Note: the PDK is modified. The flow below ran on IHP SG13G2 with a modified .lib file, in which the cells' delays, pin capacitances and power were randomly rescaled. The results are therefore not those of the original IHP SG13G2. The other PDK files (.lef, .gds, wire RC) are unchanged.

--- src/rtl/mem_port_arbiter.sv ---
// Round-robin arbiter sharing one single-port memory between the CPU and the debug/loader port.
// Each access: grant in IDLE, WAIT_STATES+1 ACCESS cycles, then a one-cycle ack in DONE.
module mem_port_arbiter #(
   parameter int ADDR_W      = 16,
   parameter int DATA_W      = 16,
   parameter int WAIT_STATES = 1
) (
   input  logic              clk,
   input  logic              rst_n,
   input  logic              cpu_req,
   input  logic              cpu_we,
   input  logic [ADDR_W-1:0] cpu_addr,
   input  logic [DATA_W-1:0] cpu_wdata,
   output logic [DATA_W-1:0] cpu_rdata,
   output logic              cpu_ack,
   input  logic              dbg_req,
   input  logic              dbg_we,
   input  logic [ADDR_W-1:0] dbg_addr,
   input  logic [DATA_W-1:0] dbg_wdata,
   output logic [DATA_W-1:0] dbg_rdata,
   output logic              dbg_ack,
   output logic              mem_en,
   output logic              mem_we,
   output logic [ADDR_W-1:0] mem_addr,
   output logic [DATA_W-1:0] mem_wdata,
   input  logic [DATA_W-1:0] mem_rdata,
   output logic              busy,
   output logic              owner
);

   localparam int CW = (WAIT_STATES < 1) ? 1 : $clog2(WAIT_STATES + 1);
   localparam logic [CW-1:0] LAST = CW'(WAIT_STATES);

   typedef enum logic [1:0] {IDLE, ACCESS, DONE} state_t;

   state_t        state;
   logic [CW-1:0] cnt;
   logic          win;

   // owner doubles as last_grant: on a tie the port that did not win last time goes next
   assign win = (cpu_req && dbg_req) ? ~owner : dbg_req;

   always_ff @(posedge clk or negedge rst_n) begin
      if (!rst_n) begin
         state     <= IDLE;
         cnt       <= '0;
         owner     <= 1'b1;
         busy      <= 1'b0;
         cpu_ack   <= 1'b0;
         dbg_ack   <= 1'b0;
         mem_en    <= 1'b0;
         mem_we    <= 1'b0;
         mem_addr  <= '0;
         mem_wdata <= '0;
         cpu_rdata <= '0;
         dbg_rdata <= '0;
      end else begin
         cpu_ack <= 1'b0;
         dbg_ack <= 1'b0;
         case (state)
            IDLE: begin
               if (cpu_req || dbg_req) begin
                  state     <= ACCESS;
                  busy      <= 1'b1;
                  owner     <= win;
                  cnt       <= '0;
                  mem_en    <= 1'b1;
                  mem_we    <= win ? dbg_we    : cpu_we;
                  mem_addr  <= win ? dbg_addr  : cpu_addr;
                  mem_wdata <= win ? dbg_wdata : cpu_wdata;
               end
            end
            ACCESS: begin
               if (cnt == LAST) begin
                  state  <= DONE;
                  mem_en <= 1'b0;
                  mem_we <= 1'b0;
                  if (owner) begin
                     dbg_ack <= 1'b1;
                     if (!mem_we) dbg_rdata <= mem_rdata;
                  end else begin
                     cpu_ack <= 1'b1;
                     if (!mem_we) cpu_rdata <= mem_rdata;
                  end
               end else begin
                  cnt <= cnt + 1'b1;
               end
            end
            DONE: begin
               state <= IDLE;
               busy  <= 1'b0;
            end
            default: state <= IDLE;
         endcase
      end
   end

endmodule

--- config.mk ---
export PLATFORM = ihp-sg13g2
export DESIGN_NAME = mem_port_arbiter
export DESIGN_NICKNAME = d
export VERILOG_FILES = /design/src/rtl/mem_port_arbiter.sv
export SDC_FILE = /design/constraint.sdc
export NUM_CORES = 1
export LEC_CHECK = 0
export ABC_AREA = 1
export BUFFER_PORTS_ARGS = -buffer_cell sg13g2_buf_1
export CORE_UTILIZATION = 48
export CTS_BUF_LIST = sg13g2_buf_4 sg13g2_buf_8
export CTS_CLUSTER_SIZE = 7
export DETAILED_ROUTE_END_ITERATION = 8
export LIB_FILES = /design/modified/sg13g2_stdcell_typ_1p20V_25C.lib
export PLACE_DENSITY = 0.93
export RECOVER_POWER = 50
export REMOVE_ABC_BUFFERS = 1
export SETUP_SLACK_MARGIN = 0.15
export SLEW_MARGIN = 5
export SYNTH_ARGS = -nofsm -noshare
export SYNTH_HDL_FRONTEND = slang
export SYNTH_SLANG_ARGS = --single-unit
--- constraint.sdc ---
create_clock -name clk -period 1.3 [get_ports clk]
set_clock_uncertainty 0.1 [all_clocks]
set_input_delay 0.39 -clock clk [delete_from_list [all_inputs] [get_ports clk]]
set_output_delay 0.39 -clock clk [all_outputs]
set_load 0.02 [all_outputs]
--- ihp-sg13g2_excerpts/config.mk ---
# From ihp-sg13g2/config.mk (excerpt)
# A value set with ?= is a default, which the design's own settings replace.
export DONT_USE_CELLS += \
sg13g2_lgcp_1 \
sg13g2_sighold \
sg13g2_slgcp_1 \
sg13g2_dfrbp_2
export CORE_MARGIN ?= 17.5
export PLACE_DENSITY ?= 0.65
export MIN_ROUTING_LAYER    ?= Metal2
export MAX_ROUTING_LAYER    ?= Metal5
--- ihp-sg13g2_excerpts/tech.lef ---
# From ihp-sg13g2/lef/sg13g2_tech.lef (excerpt)
LAYER Metal1
  TYPE ROUTING ;
  DIRECTION HORIZONTAL ;
  PITCH 0.42 ;
  WIDTH 0.16 ;
END Metal1
LAYER Metal2
  TYPE ROUTING ;
  DIRECTION VERTICAL ;
  PITCH 0.48 ;
  WIDTH 0.20 ;
END Metal2
LAYER Metal3
  TYPE ROUTING ;
  DIRECTION HORIZONTAL ;
  PITCH 0.42 ;
  WIDTH 0.20 ;
END Metal3
LAYER Metal4
  TYPE ROUTING ;
  DIRECTION VERTICAL ;
  PITCH 0.48 ;
  WIDTH 0.20 ;
END Metal4
LAYER Metal5
  TYPE ROUTING ;
  DIRECTION HORIZONTAL ;
  PITCH 0.42 ;
  WIDTH 0.20 ;
END Metal5
# From ihp-sg13g2/lef/sg13g2_stdcell.lef (excerpt)
SITE CoreSite
  CLASS CORE ;
  SIZE 0.48 BY 3.78 ;
END CoreSite
--- ihp-sg13g2_excerpts/setRC.tcl ---
# From ihp-sg13g2/setRC.tcl (excerpt)
# kohm/um and pF/um, for estimates until the routed wires are extracted.
set_layer_rc -layer Metal2 -resistance 2.53519E-03 -capacitance 1.69121E-04
set_layer_rc -layer Metal3 -resistance 1.54329E-03 -capacitance 1.82832E-04
set_layer_rc -layer Metal4 -resistance 6.31424E-04 -capacitance 1.66454E-04
set_layer_rc -layer Metal5 -resistance 6.84051E-04 -capacitance 8.57431E-05
set_wire_rc -signal -resistance 2.07259E-03 -capacitance 1.73072E-04
set_wire_rc -clock -resistance 2.48603E-03 -capacitance 1.44812E-04
--- ihp-sg13g2_excerpts/modified/cells.lib ---
/* modified .lib: these are not the original PDK's values */
/* Excerpt of the modified library that the flow read. It holds, for a selection of cell families,
   the type with the most total area after synthesis of the first run. It also covers part of the
   worst setup path after layout of the first run. Some of that path's arcs have their delay table,
   with only the index points near the path's slews and loads. Where several tables fit an arc's
   edges, the slowest sets its delay; tables that set no delay on this path are left out. Further
   tables are examples, with their first few index points only. Everything else is left out. */
/* /design/modified/sg13g2_stdcell_typ_1p20V_25C.lib (modified) */
library (sg13g2_stdcell_typ_1p20V_25C) {
  delay_model : table_lookup;
  capacitive_load_unit (1,pf);
  leakage_power_unit : "1pW";
  time_unit : "1ns";
  voltage_unit : "1V";
  input_threshold_pct_fall : 50;
  input_threshold_pct_rise : 50;
  nom_voltage : 1.2;
  output_threshold_pct_fall : 50;
  output_threshold_pct_rise : 50;
  slew_lower_threshold_pct_fall : 20;
  slew_lower_threshold_pct_rise : 20;
  slew_upper_threshold_pct_fall : 80;
  slew_upper_threshold_pct_rise : 80;
  power_lut_template (POWER_7x7ds1) {
    variable_1 : input_transition_time;
    variable_2 : total_output_net_capacitance;
  }
  lu_table_template (TIMING_DELAY_7x7ds1) {
    variable_1 : input_net_transition;
    variable_2 : total_output_net_capacitance;
  }
  power_lut_template (passive_POWER_7x1ds1) {
    variable_1 : input_transition_time;
  }
  cell (sg13g2_a21oi_1) {
    area : 9.072;
    cell_leakage_power : 135.083;
    pin (Y) {
      direction : "output";
      function : "!((A1*A2)+B1)";
      timing () {
        related_pin : "B1";
        timing_sense : negative_unate;
        timing_type : combinational;
        when : "(A1 * !A2)";
        cell_rise (TIMING_DELAY_7x7ds1) {
          index_1 ("0.0186, 0.0966");
          index_2 ("0.001, 0.0234");
          values ( \
            "0.0389416, 0.156536", \
            "0.0628973, 0.187545" \
          );
        }
      }
      internal_power () {
        related_pin : "B1";
        rise_power (POWER_7x7ds1) {
          index_1 ("0.0186, 0.0966, 0.174");
          index_2 ("0.001, 0.0234, 0.039");
          values ( \
            "0.00165358, 0.00198351, 0.00195307", \
            "0.00160976, 0.00180001, 0.00183542", \
            "0.00172331, 0.00174356, 0.00178744" \
          );
        }
      }
    }
    pin (A1) {
      direction : "input";
      capacitance : 0.00319476;
    }
    pin (A2) {
      direction : "input";
      capacitance : 0.00323246;
    }
    pin (B1) {
      direction : "input";
      capacitance : 0.00305099;
    }
  }
  cell (sg13g2_buf_1) {
    area : 7.2576;
    cell_leakage_power : 177.61;
    pin (X) {
      direction : "output";
      function : "A";
    }
    pin (A) {
      direction : "input";
      capacitance : 0.00183335;
    }
  }
  cell (sg13g2_buf_16) {
    area : 45.36;
    pin (X) {
      direction : "output";
      function : "A";
      timing () {
        related_pin : "A";
        timing_sense : positive_unate;
        timing_type : combinational;
        cell_rise (TIMING_DELAY_7x7ds1) {
          index_1 ("0.0186, 0.0966");
          index_2 ("0.001, 0.3744, 0.624");
          values ( \
            "0.0481339, 0.11175, 0.149643", \
            "0.0805046, 0.145147, 0.18296" \
          );
        }
      }
    }
    pin (A) {
      direction : "input";
      capacitance : 0.0138104;
    }
  }
  cell (sg13g2_dfrbpq_1) {
    area : 48.9888;
    cell_leakage_power : 985.296;
    pin (Q) {
      direction : "output";
      function : "IQ";
      timing () {
        related_pin : "CLK";
        timing_sense : non_unate;
        timing_type : rising_edge;
        cell_fall (TIMING_DELAY_7x7ds1) {
          index_1 ("0.0186, 0.0966, 0.174");
          index_2 ("0.001, 0.0234");
          values ( \
            "0.229885, 0.311586", \
            "0.285922, 0.367811", \
            "0.323594, 0.405439" \
          );
        }
      }
    }
    pin (CLK) {
      direction : "input";
      capacitance : 0.00276968;
      internal_power () {
        rise_power (passive_POWER_7x1ds1) {
          index_1 ("0.0186, 0.0966");
          values ( \
            "0.00883744, 0.0085284" \
          );
        }
      }
    }
    pin (D) {
      direction : "input";
      capacitance : 0.00141962;
    }
    pin (RESET_B) {
      direction : "input";
      capacitance : 0.00508666;
    }
    ff (IQ,IQN) {
      clear : "RESET_B'";
      clocked_on : "CLK";
      next_state : "D";
    }
  }
  cell (sg13g2_inv_1) {
    area : 5.4432;
    cell_leakage_power : 154.358;
    pin (Y) {
      direction : "output";
      function : "!(A)";
    }
    pin (A) {
      direction : "input";
      capacitance : 0.00255203;
    }
  }
  cell (sg13g2_inv_2) {
    area : 7.2576;
    pin (Y) {
      direction : "output";
      function : "!(A)";
      timing () {
        related_pin : "A";
        timing_sense : negative_unate;
        timing_type : combinational;
        cell_rise (TIMING_DELAY_7x7ds1) {
          index_1 ("0.0966, 0.174");
          index_2 ("0.001, 0.0468");
          values ( \
            "0.0504952, 0.190074", \
            "0.0619898, 0.240157" \
          );
        }
      }
    }
    pin (A) {
      direction : "input";
      capacitance : 0.00505064;
    }
  }
  cell (sg13g2_nand2_1) {
    area : 7.2576;
    cell_leakage_power : 188.49;
    pin (Y) {
      direction : "output";
      function : "!(A*B)";
      timing () {
        related_pin : "A";
        timing_sense : negative_unate;
        timing_type : combinational;
        cell_rise (TIMING_DELAY_7x7ds1) {
          index_1 ("0.0186, 0.0966");
          index_2 ("0.001, 0.0234");
          values ( \
            "0.0288519, 0.110313", \
            "0.0555061, 0.164482" \
          );
        }
      }
    }
    pin (A) {
      direction : "input";
      capacitance : 0.00253962;
    }
    pin (B) {
      direction : "input";
      capacitance : 0.00262075;
    }
  }
  cell (sg13g2_nor2_1) {
    area : 7.2576;
    cell_leakage_power : 189.066;
    pin (Y) {
      direction : "output";
      function : "!(A+B)";
      internal_power () {
        related_pin : "B";
        rise_power (POWER_7x7ds1) {
          index_1 ("0.0186, 0.0966");
          index_2 ("0.001, 0.0234, 0.039");
          values ( \
            "0.00244761, 0.00290542, 0.00290816", \
            "0.00235621, 0.00262787, 0.00266679" \
          );
        }
      }
    }
    pin (A) {
      direction : "input";
      capacitance : 0.00270621;
    }
    pin (B) {
      direction : "input";
      capacitance : 0.00259796;
    }
  }
  cell (sg13g2_nor2_2) {
    area : 10.8864;
    pin (Y) {
      direction : "output";
      function : "!(A+B)";
      timing () {
        related_pin : "B";
        timing_sense : negative_unate;
        timing_type : combinational;
        cell_fall (TIMING_DELAY_7x7ds1) {
          index_1 ("0.0186, 0.0966");
          index_2 ("0.001, 0.0234");
          values ( \
            "0.0183741, 0.0442777", \
            "0.035929, 0.0809563" \
          );
        }
      }
    }
    pin (A) {
      direction : "input";
      capacitance : 0.00516495;
    }
    pin (B) {
      direction : "input";
      capacitance : 0.00498784;
    }
  }
  cell (sg13g2_o21ai_1) {
    area : 9.072;
    cell_leakage_power : 235.55;
    pin (Y) {
      direction : "output";
      function : "!((A1+A2)*B1)";
      timing () {
        related_pin : "B1";
        timing_sense : negative_unate;
        timing_type : combinational;
        when : "(!A1 * A2)";
        cell_fall (TIMING_DELAY_7x7ds1) {
          index_1 ("0.0186, 0.0966");
          index_2 ("0.001, 0.0234");
          values ( \
            "0.0280899, 0.115387", \
            "0.0472132, 0.151713" \
          );
        }
      }
    }
    pin (A1) {
      direction : "input";
      capacitance : 0.00401214;
    }
    pin (A2) {
      direction : "input";
      capacitance : 0.00397531;
    }
    pin (B1) {
      direction : "input";
      capacitance : 0.00381946;
    }
  }
}
Results with the modified .lib:
Yosys cells after proc, flatten, opt, wreduce, memory -nomap -nowiden
Cells that the tools add are included.
- output and inout bits: 70
- word-level logic and storage cells: 53
- flip-flop bits (word level): 73
- bitwise gates (word level): 2
- $add $sub $neg: 1
- equality and inequality tests: 4
- multiplexer cells: 22
- reduce and logical (&&, ||, !) cells: 12
- operators by type and width (kind ; count):
    two-way mux 16 bit ; 2
    two-way mux 1 bit ; 13
    case mux 1 bit (2 select lines) ; 4
    AND reduction 2 bit ; 4
    AND reduction 4 bit ; 2
    two-way mux 2 bit ; 2
    inequality test 2 bit (second input constant) ; 2
    case mux 2 bit (2 select lines) ; 1
    nonzero test 2 bit ; 2
    AND reduction 3 bit ; 1
    equality test 2 x 1 -> 1 bit (second input constant) ; 1
    equality test 2 bit (second input constant) ; 1
    zero test 2 bit ; 1
    inverter 1 bit ; 2
    adder 1 bit (second input constant) ; 1
    logical AND 1 bit ; 1
    logical OR 1 bit ; 1

Logic depth before layout (Yosys ltp)
Gate-level depths: netlist of the first run.
- depth after elaboration: 5
- depth in mapped cells: 6
- mapped depth without buffers: 5

Least setup slack after synthesis of the first run
No wires, ideal clock.
- kind: input-to-reg
- from: input port dbg_req
- to: register mem_addr[13]
- arrival: 867 ps
- slack: 152 ps
- library setup time: 181 ps
- stages: 5
- path through: o21ai_1 buf_1 buf_1 a21oi_1 a21oi_1
- cells in the longest elaborated chain, start to end: 3
- RTL lines (element ; RTL line ; RTL):
    start, declared ; 16 ; input logic dbg_req,
    logical AND 1 bit ; 41 ; assign win = (cpu_req && dbg_req) ? ~owner : dbg_req;
    two-way mux 1 bit ; 41 ;
    two-way mux 16 bit ; 69 ; mem_addr <= win ? dbg_addr : cpu_addr;
    end signal, assigned ; 69 ;
    end, declared ; 24 ; output logic [ADDR_W-1:0] mem_addr,
Parallel ways exist; a longest one is shown, timed or not.
A chain may end at the register's enable or synchronous reset.

Final worst setup path of the first run
- from: register state[1]
- to: register mem_wdata[6]
- cells in the longest elaborated chain, start to end: 2
- RTL lines (element ; RTL line ; RTL):
    start, declared ; 36 ; state_t state;
    start signal, assigned ; 45 ; state <= IDLE;
    start signal, assigned ; 63 ; state <= ACCESS;
    start signal, assigned ; 75 ; state <= DONE;
    zero test 2 bit ; 60 ; case (state)
    AND reduction 2 bit (no line) ; -- ;
    end signal, assigned ; 70 ; mem_wdata <= win ? dbg_wdata : cpu_wdata;
    end, declared ; 25 ; output logic [DATA_W-1:0] mem_wdata,
No other way between the ends.

Cells and area after synthesis of the first run, for the excerpt's cell types
- instances and area (cell type ; count ; total area (µm²)):
    dfrbpq_1 ; 73 ; 3576.2
    nor2_1 ; 103 ; 747.5
    a21oi_1 ; 68 ; 616.9
    nand2_1 ; 33 ; 239.5
    buf_1 ; 22 ; 159.7
    o21ai_1 ; 5 ; 45.4
    inv_1 ; 8 ; 43.5
    types not in the excerpt (8) ; 46 ; 495.3
    all cells ; 358 ; 5924.0

Slew, load and delay along the final worst setup path of the first run
Loads are pin plus wire capacitance. Wire resistance can move a delay away from a plain table lookup.
- kind: reg-to-reg
- launch clock arrival: 0.2555 ns
- arc by arc (cell type ; arc ; edges ; input wire delay (ns) ; input slew (ns) ; load (pF) ; arc delay (ns)):
    dfrbpq_1 ; CLK->Q ; rise->fall ; 0.0000 ; 0.0278 ; 0.0142 ; 0.2846
    nor2_1 ; B->Y ; fall->rise ; 0.0001 ; 0.0770 ; 0.0079 ; 0.0895
    o21ai_1 ; B1->Y ; rise->fall ; 0.0001 ; 0.0826 ; 0.0194 ; 0.1270
    inv_2 ; A->Y ; fall->rise ; 0.0004 ; 0.1205 ; 0.0056 ; 0.0693
    buf_1 ; A->X ; rise->rise ; 0.0000 ; 0.0545 ; 0.0088 ; 0.0756
    buf_8 ; A->X ; rise->rise ; 0.0001 ; 0.0389 ; 0.0608 ; 0.0757
    buf_8 ; A->X ; rise->rise ; 0.0025 ; 0.0370 ; 0.0190 ; 0.0617
    buf_16 ; A->X ; rise->rise ; 0.0005 ; 0.0202 ; 0.0285 ; 0.0534
    nor2_2 ; B->Y ; rise->fall ; 0.0003 ; 0.0180 ; 0.0070 ; 0.0251
    a21oi_1 ; B1->Y ; fall->rise ; 0.0001 ; 0.0231 ; 0.0140 ; 0.1090
- arrival: 1.2308 ns
- data required time: 1.2391 ns
- slack: 0.0083 ns

Results with the modified .lib:
==> results.toml, run 1 <==
[synthesis]
syn_avg_cell_area_sq_um = 16.5
synth_seq_area_share_pct = 60.4
synth_area_sq_mm = 0.00592
ys_ff_latch = 73
yosysWarnings = 1
ys_types = 15
synthCells = 358

[route]
totalWireLength_mm = 22.7
drt_iter0_drc = 447
ant_nets = 0
detail_route.wl_per_cell_um = 35.0
drc = 0
via_count = 4205
via_per_inst = 6.49
dr.pass1.iters = 5

[clock_tree]
cts_tree = "done"
clkLatencyLatePin_ns = 0.26
cts.sinks = 73
clk_pin_slew_ns = 0.03
clock_tree.buffer_depth = 2
hold_buffers = 0
root_buffer = "buf_4"
cts-buffers-inserted = 17
cts_max_level = 4

[cells_and_area]
instances_no_fill = 648
final_common_cell = "buf_1"
area_delta_synth_final_pct = 73.9
stdcell_area_sq_mm = 0.0103
nFillCells = 368
multi_input_area_sq_mm = 0.00264
nets = 729
mostFrequentLayoutCells = "buf_1, buf_8, nor2_2"
seq_area_sq_mm = 0.00364
diodes = 0
final_util_pct = 85.1
drive_gt1_share_pct = 44.3

[floorplan]
dieArea_sq_mm = 0.0213
io_pins = 156
dieWidth_um = 146
rows = 29
taps = 0
core_area_sq_mm = 0.0121
start_util_pct = 49.0
die_h_um = 146

[critical_path]
critPathCaptureType = "flop"
arrival_ns = 1.23
timing.critical_path.fanout_max = 6
worst_ep_required_time_ns = 1.24
crit_type = "reg2reg"
start_kind = "flop"

[run]
maxCapViolations = 0

[power_and_ir_drop]
vdd_drop_max_v = 0.0126
p_per_area_mw_per_mm2 = 1180
p_leak_uw = 0.428

[timing]
period_share_pct = 99.4
final_hold_viol_count = 0
tightest_slew_ns = 0.235
slew_viol_final = 0
setup_viol = 0
fanout_violations = 1
slew_headroom_pct = 90.6
fmax_mhz = 774
rsz0062_at_grt = "yes"
period_minus_slack_ns = 1.29

[status]
violations = "fanout limit"
status = "finished, violations left"

[global_route]
grt_pass1_vias = 3487
antenna_found_initial = 0
grt_first_pass_wirelength_mm = 24.1
grt_use_total_pct = 10.1
overflow = 0
grt_max_degree = 17

[worst_hold_path]
hold_class = "in2reg"

[placed_design]
dp_cells = 556
dpl_cell_area_sq_mm = 0.00740
hpwl_mm = 12.5
place_congestion = 0.626
port_buffers = 155
-- cell usage after synthesis, drive strengths merged --
cell / instances / share of area, %
nor2: 103 / 13
dfrbpq: 73 / 60
a21oi: 68 / 10
nand2: 33 / 4.0
nor4: 32 / 5.9
buf: 28 / 3.6
inv: 9 / 0.92
o21ai: 5 / 0.77
nor3: 3 / 0.70
nand3: 2 / 0.31
a21o: 1 / 0.21
nor2b: 1 / 0.15
-- layout make-up --
cell class | count | area share, %
sequential | 73 | 35.4
timing repair buffer | 294 | 33.7
multi-input combinational | 248 | 25.6
clock buffer | 24 | 4.79
inverter | 9 | 0.599
-- power by group --
| group | switching [uW] | internal, uW | total, uW |
|---|---|---|---|
| sequential | 536 | 3710 | 4250 |
| clock | 612 | 1150 | 1760 |
| combinational | 2930 | 3210 | 6140 |
| total | 4080 | 8070 | 12100 |
-- cell families (layout without fill, tap and decap cells) --
logic type | after synthesis | count (layout) | synth area share, %
buffers and inverters | 37 | 327 | 4.53
and+or+nand+nor | 174 | 174 | 23.7
AOI/OAI and AO/OA | 74 | 74 | 11.4
DFF | 73 | 73 | 60.4
-- registers in the layout (all words and copies together) (netlist names) --
register and flops:
dbg_rdata 16, state 2, cpu_ack 1, mem_addr 16, owner 1, mem_we 1, mem_en 1, dbg_ack 1
cnt 1, mem_wdata 16, cpu_rdata 16, busy 1
-- worst max-delay path, stage by stage, from the launching register on --
cell	delay, ns
dfrbpq_1	0.28
nor2_1	0.09
o21ai_1	0.13
inv_2	0.07
buf_1	0.08
buf_8	0.08
buf_8	0.06
buf_16	0.05
nor2_2	0.03
a21oi_1	0.11
-- final timing paths --
check / slack, ns / cells after the start / startpoint / to
worst min register to register: 0.31 / 2 / mem_addr[14]$_DFFE_PN0P_ / mem_addr[14]$_DFFE_PN0P_
worst min-delay path: 0.23 / 3 / dbg_addr[2] / mem_addr[2]$_DFFE_PN0P_
max in group asynchronous: 0.24 / 4 / rst_n / dbg_rdata[7]$_DFFE_PN0P_
worst max-delay path: 0.008 / 9 / state[1]$_DFFE_PN0P_ / mem_wdata[6]$_DFFE_PN0P_
min in group asynchronous: 0.41 / 2 / rst_n / cpu_rdata[11]$_DFFE_PN0P_
worst max register to register: 0.008 / 9 / state[1]$_DFFE_PN0P_ / mem_wdata[6]$_DFFE_PN0P_
-- through the flow --
stage	worst slack (ns)	total power, uW	setup TNS (ns)	hold WS (ns)
global route	-0.0402	12700	-0.0402	0.206
CTS	0.0884	9100	0	0.210
global placement	0.0156	6890	0	0.280
floorplan	-1.44	5620	-74.38	0.277
finish	0.00833	12100	0	0.226
detailed placement	-0.0419	7050	-0.341	0.280
-- repair_timing --
item	4_1_cts	5_1_grt
pin swaps	1	16
resized for setup	74	295
endpoints found under the setup margin	100	135
setup buffers	7	61
-- per-layer routing --
metal   track usage, %  wire (um)
Metal3            16.2       9360
Metal2            24.8      11200
Metal5               0         12
Metal4           0.520       2100
Power figures use the tool's default switching activity.
==> inputs of run 2 (changes only) <==
--- a/config.mk
+++ b/config.mk
@@ -6,13 +6,14 @@
 export NUM_CORES = 1
 export LEC_CHECK = 0
 export ABC_AREA = 1
-export BUFFER_PORTS_ARGS = -buffer_cell sg13g2_buf_1
 export CORE_UTILIZATION = 48
 export CTS_BUF_LIST = sg13g2_buf_4 sg13g2_buf_8
 export CTS_CLUSTER_SIZE = 7
 export DETAILED_ROUTE_END_ITERATION = 8
+export DONT_BUFFER_PORTS = 1
+export HOLD_SLACK_MARGIN = 0.1
 export LIB_FILES = /design/modified/sg13g2_stdcell_typ_1p20V_25C.lib
-export PLACE_DENSITY = 0.93
+export PLACE_DENSITY = 0.78
 export RECOVER_POWER = 50
 export REMOVE_ABC_BUFFERS = 1
 export SETUP_SLACK_MARGIN = 0.15
Results with the modified .lib:
==> run 2 against run 1 <==
Effect of this change: the flow still finishes with violations (fanout limit); global-route usage fell by 1.4 points; routed wire length decreased by 36%; non-clock buffer count fell by 216; via count shrank 32%; first-iteration DRC count fell by 42%; sequential power increased by 13%; cell area fell by 25%; critical endpoint is now dbg_rdata[12]$_DFFE_PN0P_.
==> results.toml, run 2 (synthesized netlist as in run 1, its figures left out) <==
[floorplan]
taps = 0
rows = 29
start_util_pct = 49.0
core_area_sq_mm = 0.0121
dieWidth_um = 146
io_pins = 156
dieArea_sq_mm = 0.0213
die_h_um = 146

[clock_tree]
cts_tree = "done"
hold_buffers = 0
cts.sinks = 73
clock_tree.buffer_depth = 2
clkLatencyLatePin_ns = 0.26
cts_max_level = 4
cts-buffers-inserted = 17
root_buffer = "buf_4"
clk_pin_slew_ns = 0.03

[timing]
worst_slack_ns = 0.0686
slew_viol_final = 0
tightest_slew_ns = 0.212
period_minus_slack_ns = 1.23
period_share_pct = 94.7
setup_viol = 0
final_hold_viol_count = 0
fanout_violations = 1
slew_headroom_pct = 91.6
rsz0062_at_grt = "yes"
fmax_mhz = 812

[power_and_ir_drop]
p_leak_uw = 0.647
p_sw_uw = 3040
p_clk_share_pct = 18.4
swShare_pct = 32.7
p_per_area_mw_per_mm2 = 1210
power_frac_comb_pct = 29.7
finalPower_uw = 9290
vdd_drop_max_v = 0.0163
intPower_uw = 6250
seq_power_share_pct = 51.8

[global_route]
grt_use_total_pct = 8.75
grt_pass1_vias = 2844
grt_max_degree = 74
grt_first_pass_wirelength_mm = 20.4
overflow = 0
antenna_found_initial = 0

[cells_and_area]
nets = 513
nFillCells = 585
diodes = 0
final_common_cell = "nor2_1"
area_delta_synth_final_pct = 29.6
drive_gt1_share_pct = 38.2
mostFrequentLayoutCells = "nor2_1, a21oi_1, dfrbpq_1"
final_util_pct = 63.4

[route]
dr.pass1.iters = 4
metal2_length_mm = 7.05
via_count = 2855
via_per_inst = 6.61
routed-wl-metal3_mm = 6.87
drt_iter0_drc = 261
totalWireLength_mm = 14.4
wl_metal4_um = 508
dr.max_layer_used = "Metal4"
drc = 0
detail_route.wl_per_cell_um = 33.4
ant_nets = 0

[worst_hold_path]
worstHoldStart = "dbg_wdata[13]"
hold_class = "in2reg"

[placed_design]
place_congestion = 0.593
place_ws_ns = -0.00329
port_buffers = 0
hpwl_mm = 10.2

[status]
status = "finished, violations left"
violations = "fanout limit"

[critical_path]
arrival_ns = 1.21
critPathCaptureType = "flop"
r2r_setup_slack_ns = 0.07
startpoint = "state[1]$_DFFE_PN0P_"
crit_type = "reg2reg"
start_kind = "flop"
reg2reg_depth = 8
worst_ep_required_time_ns = 1.28
r2r-end = "dbg_rdata[12]$_DFFE_PN0P_"
r2r_start = "state[1]$_DFFE_PN0P_"
cp-endpoint = "dbg_rdata[12]$_DFFE_PN0P_"
timing.critical_path.fanout_max = 7

[run]
maxCapViolations = 0
## run 2: cell types whose count changed in the layout (fill, tap and decap cells not counted), moves of 9 or more
| cell | change |
|---|---|
| a21oi_1 | +9 |
| a21oi_2 | -9 |
| buf_1 | -155 |
| buf_2 | -13 |
| buf_8 | -55 |
| dfrbpq_1 | +13 |
| dfrbpq_2 | -13 |
| nor2_1 | +35 |
| nor2_2 | -35 |
## run 2: cell type report
class,count,area [sq um],share of cell area (%)
clock buffer,24,494,6.43
inverter,9,72.6,0.945
multi-input combinational,248,2400,31.3
sequential,73,3620,47.1
timing repair buffer,78,1090,14.2
## run 2: metal layers
metal / up-vias / GRT usage [%]
Metal1: 1411 / -
Metal2: 1347 / 19.8
Metal3: 97 / 15.5
Metal4: 0 / 0.130
Metal5: - / 0
## run 2: power by group through the flow
stage	sequential [uW]	combinational [uW]	clock [uW]
2_1_floorplan	4570	1050	0
3_3_place_gp	4780	1580	0
3_5_place_dp	4780	1700	0
4_1_cts	4770	1830	1740
5_1_grt	4930	3070	1850
6_report	4810	2760	1710
## run 2: worst min path at each step
stage	endpoint	slack [ns]	depth (start not counted)
floorplan	state[0]$_DFFE_PN0P_	0.28	1
global placement	state[0]$_DFFE_PN0P_	0.30	1
detailed placement	state[0]$_DFFE_PN0P_	0.31	1
CTS	mem_wdata[13]$_DFFE_PN0P_	0.15	2
global route	mem_wdata[6]$_DFFE_PN0P_	0.13	2
finish	mem_wdata[13]$_DFFE_PN0P_	0.15	2
## run 2: what timing repair did
action                                  4_1_cts  5_1_grt
pin swaps                                     0       16
setup buffers                                 7       19
endpoints found under the setup margin       67      120
gates resized for setup                      18      182
## run 2: worst max-delay path, cell delays in order (launching register included)
cell and delay [ns]:
dfrbpq_2 0.29, inv_4 0.05, nand3_1 0.08, buf_2 0.10, buf_2 0.07, buf_8 0.07
buf_4 0.07, nor4_1 0.15, nor2_1 0.07
## run 2: stage by stage
step	hold WS, ns	setup TNS, ns	instance area [sq um]	cells
2_1_floorplan	0.277	-74.38	5710	330
5_1_grt	0.128	-0.00996	7680	432
4_1_cts	0.155	0	6740	413
6_report	0.151	0	7680	432
3_5_place_dp	0.308	-0.00329	6120	382
3_3_place_gp	0.295	0	6110	381
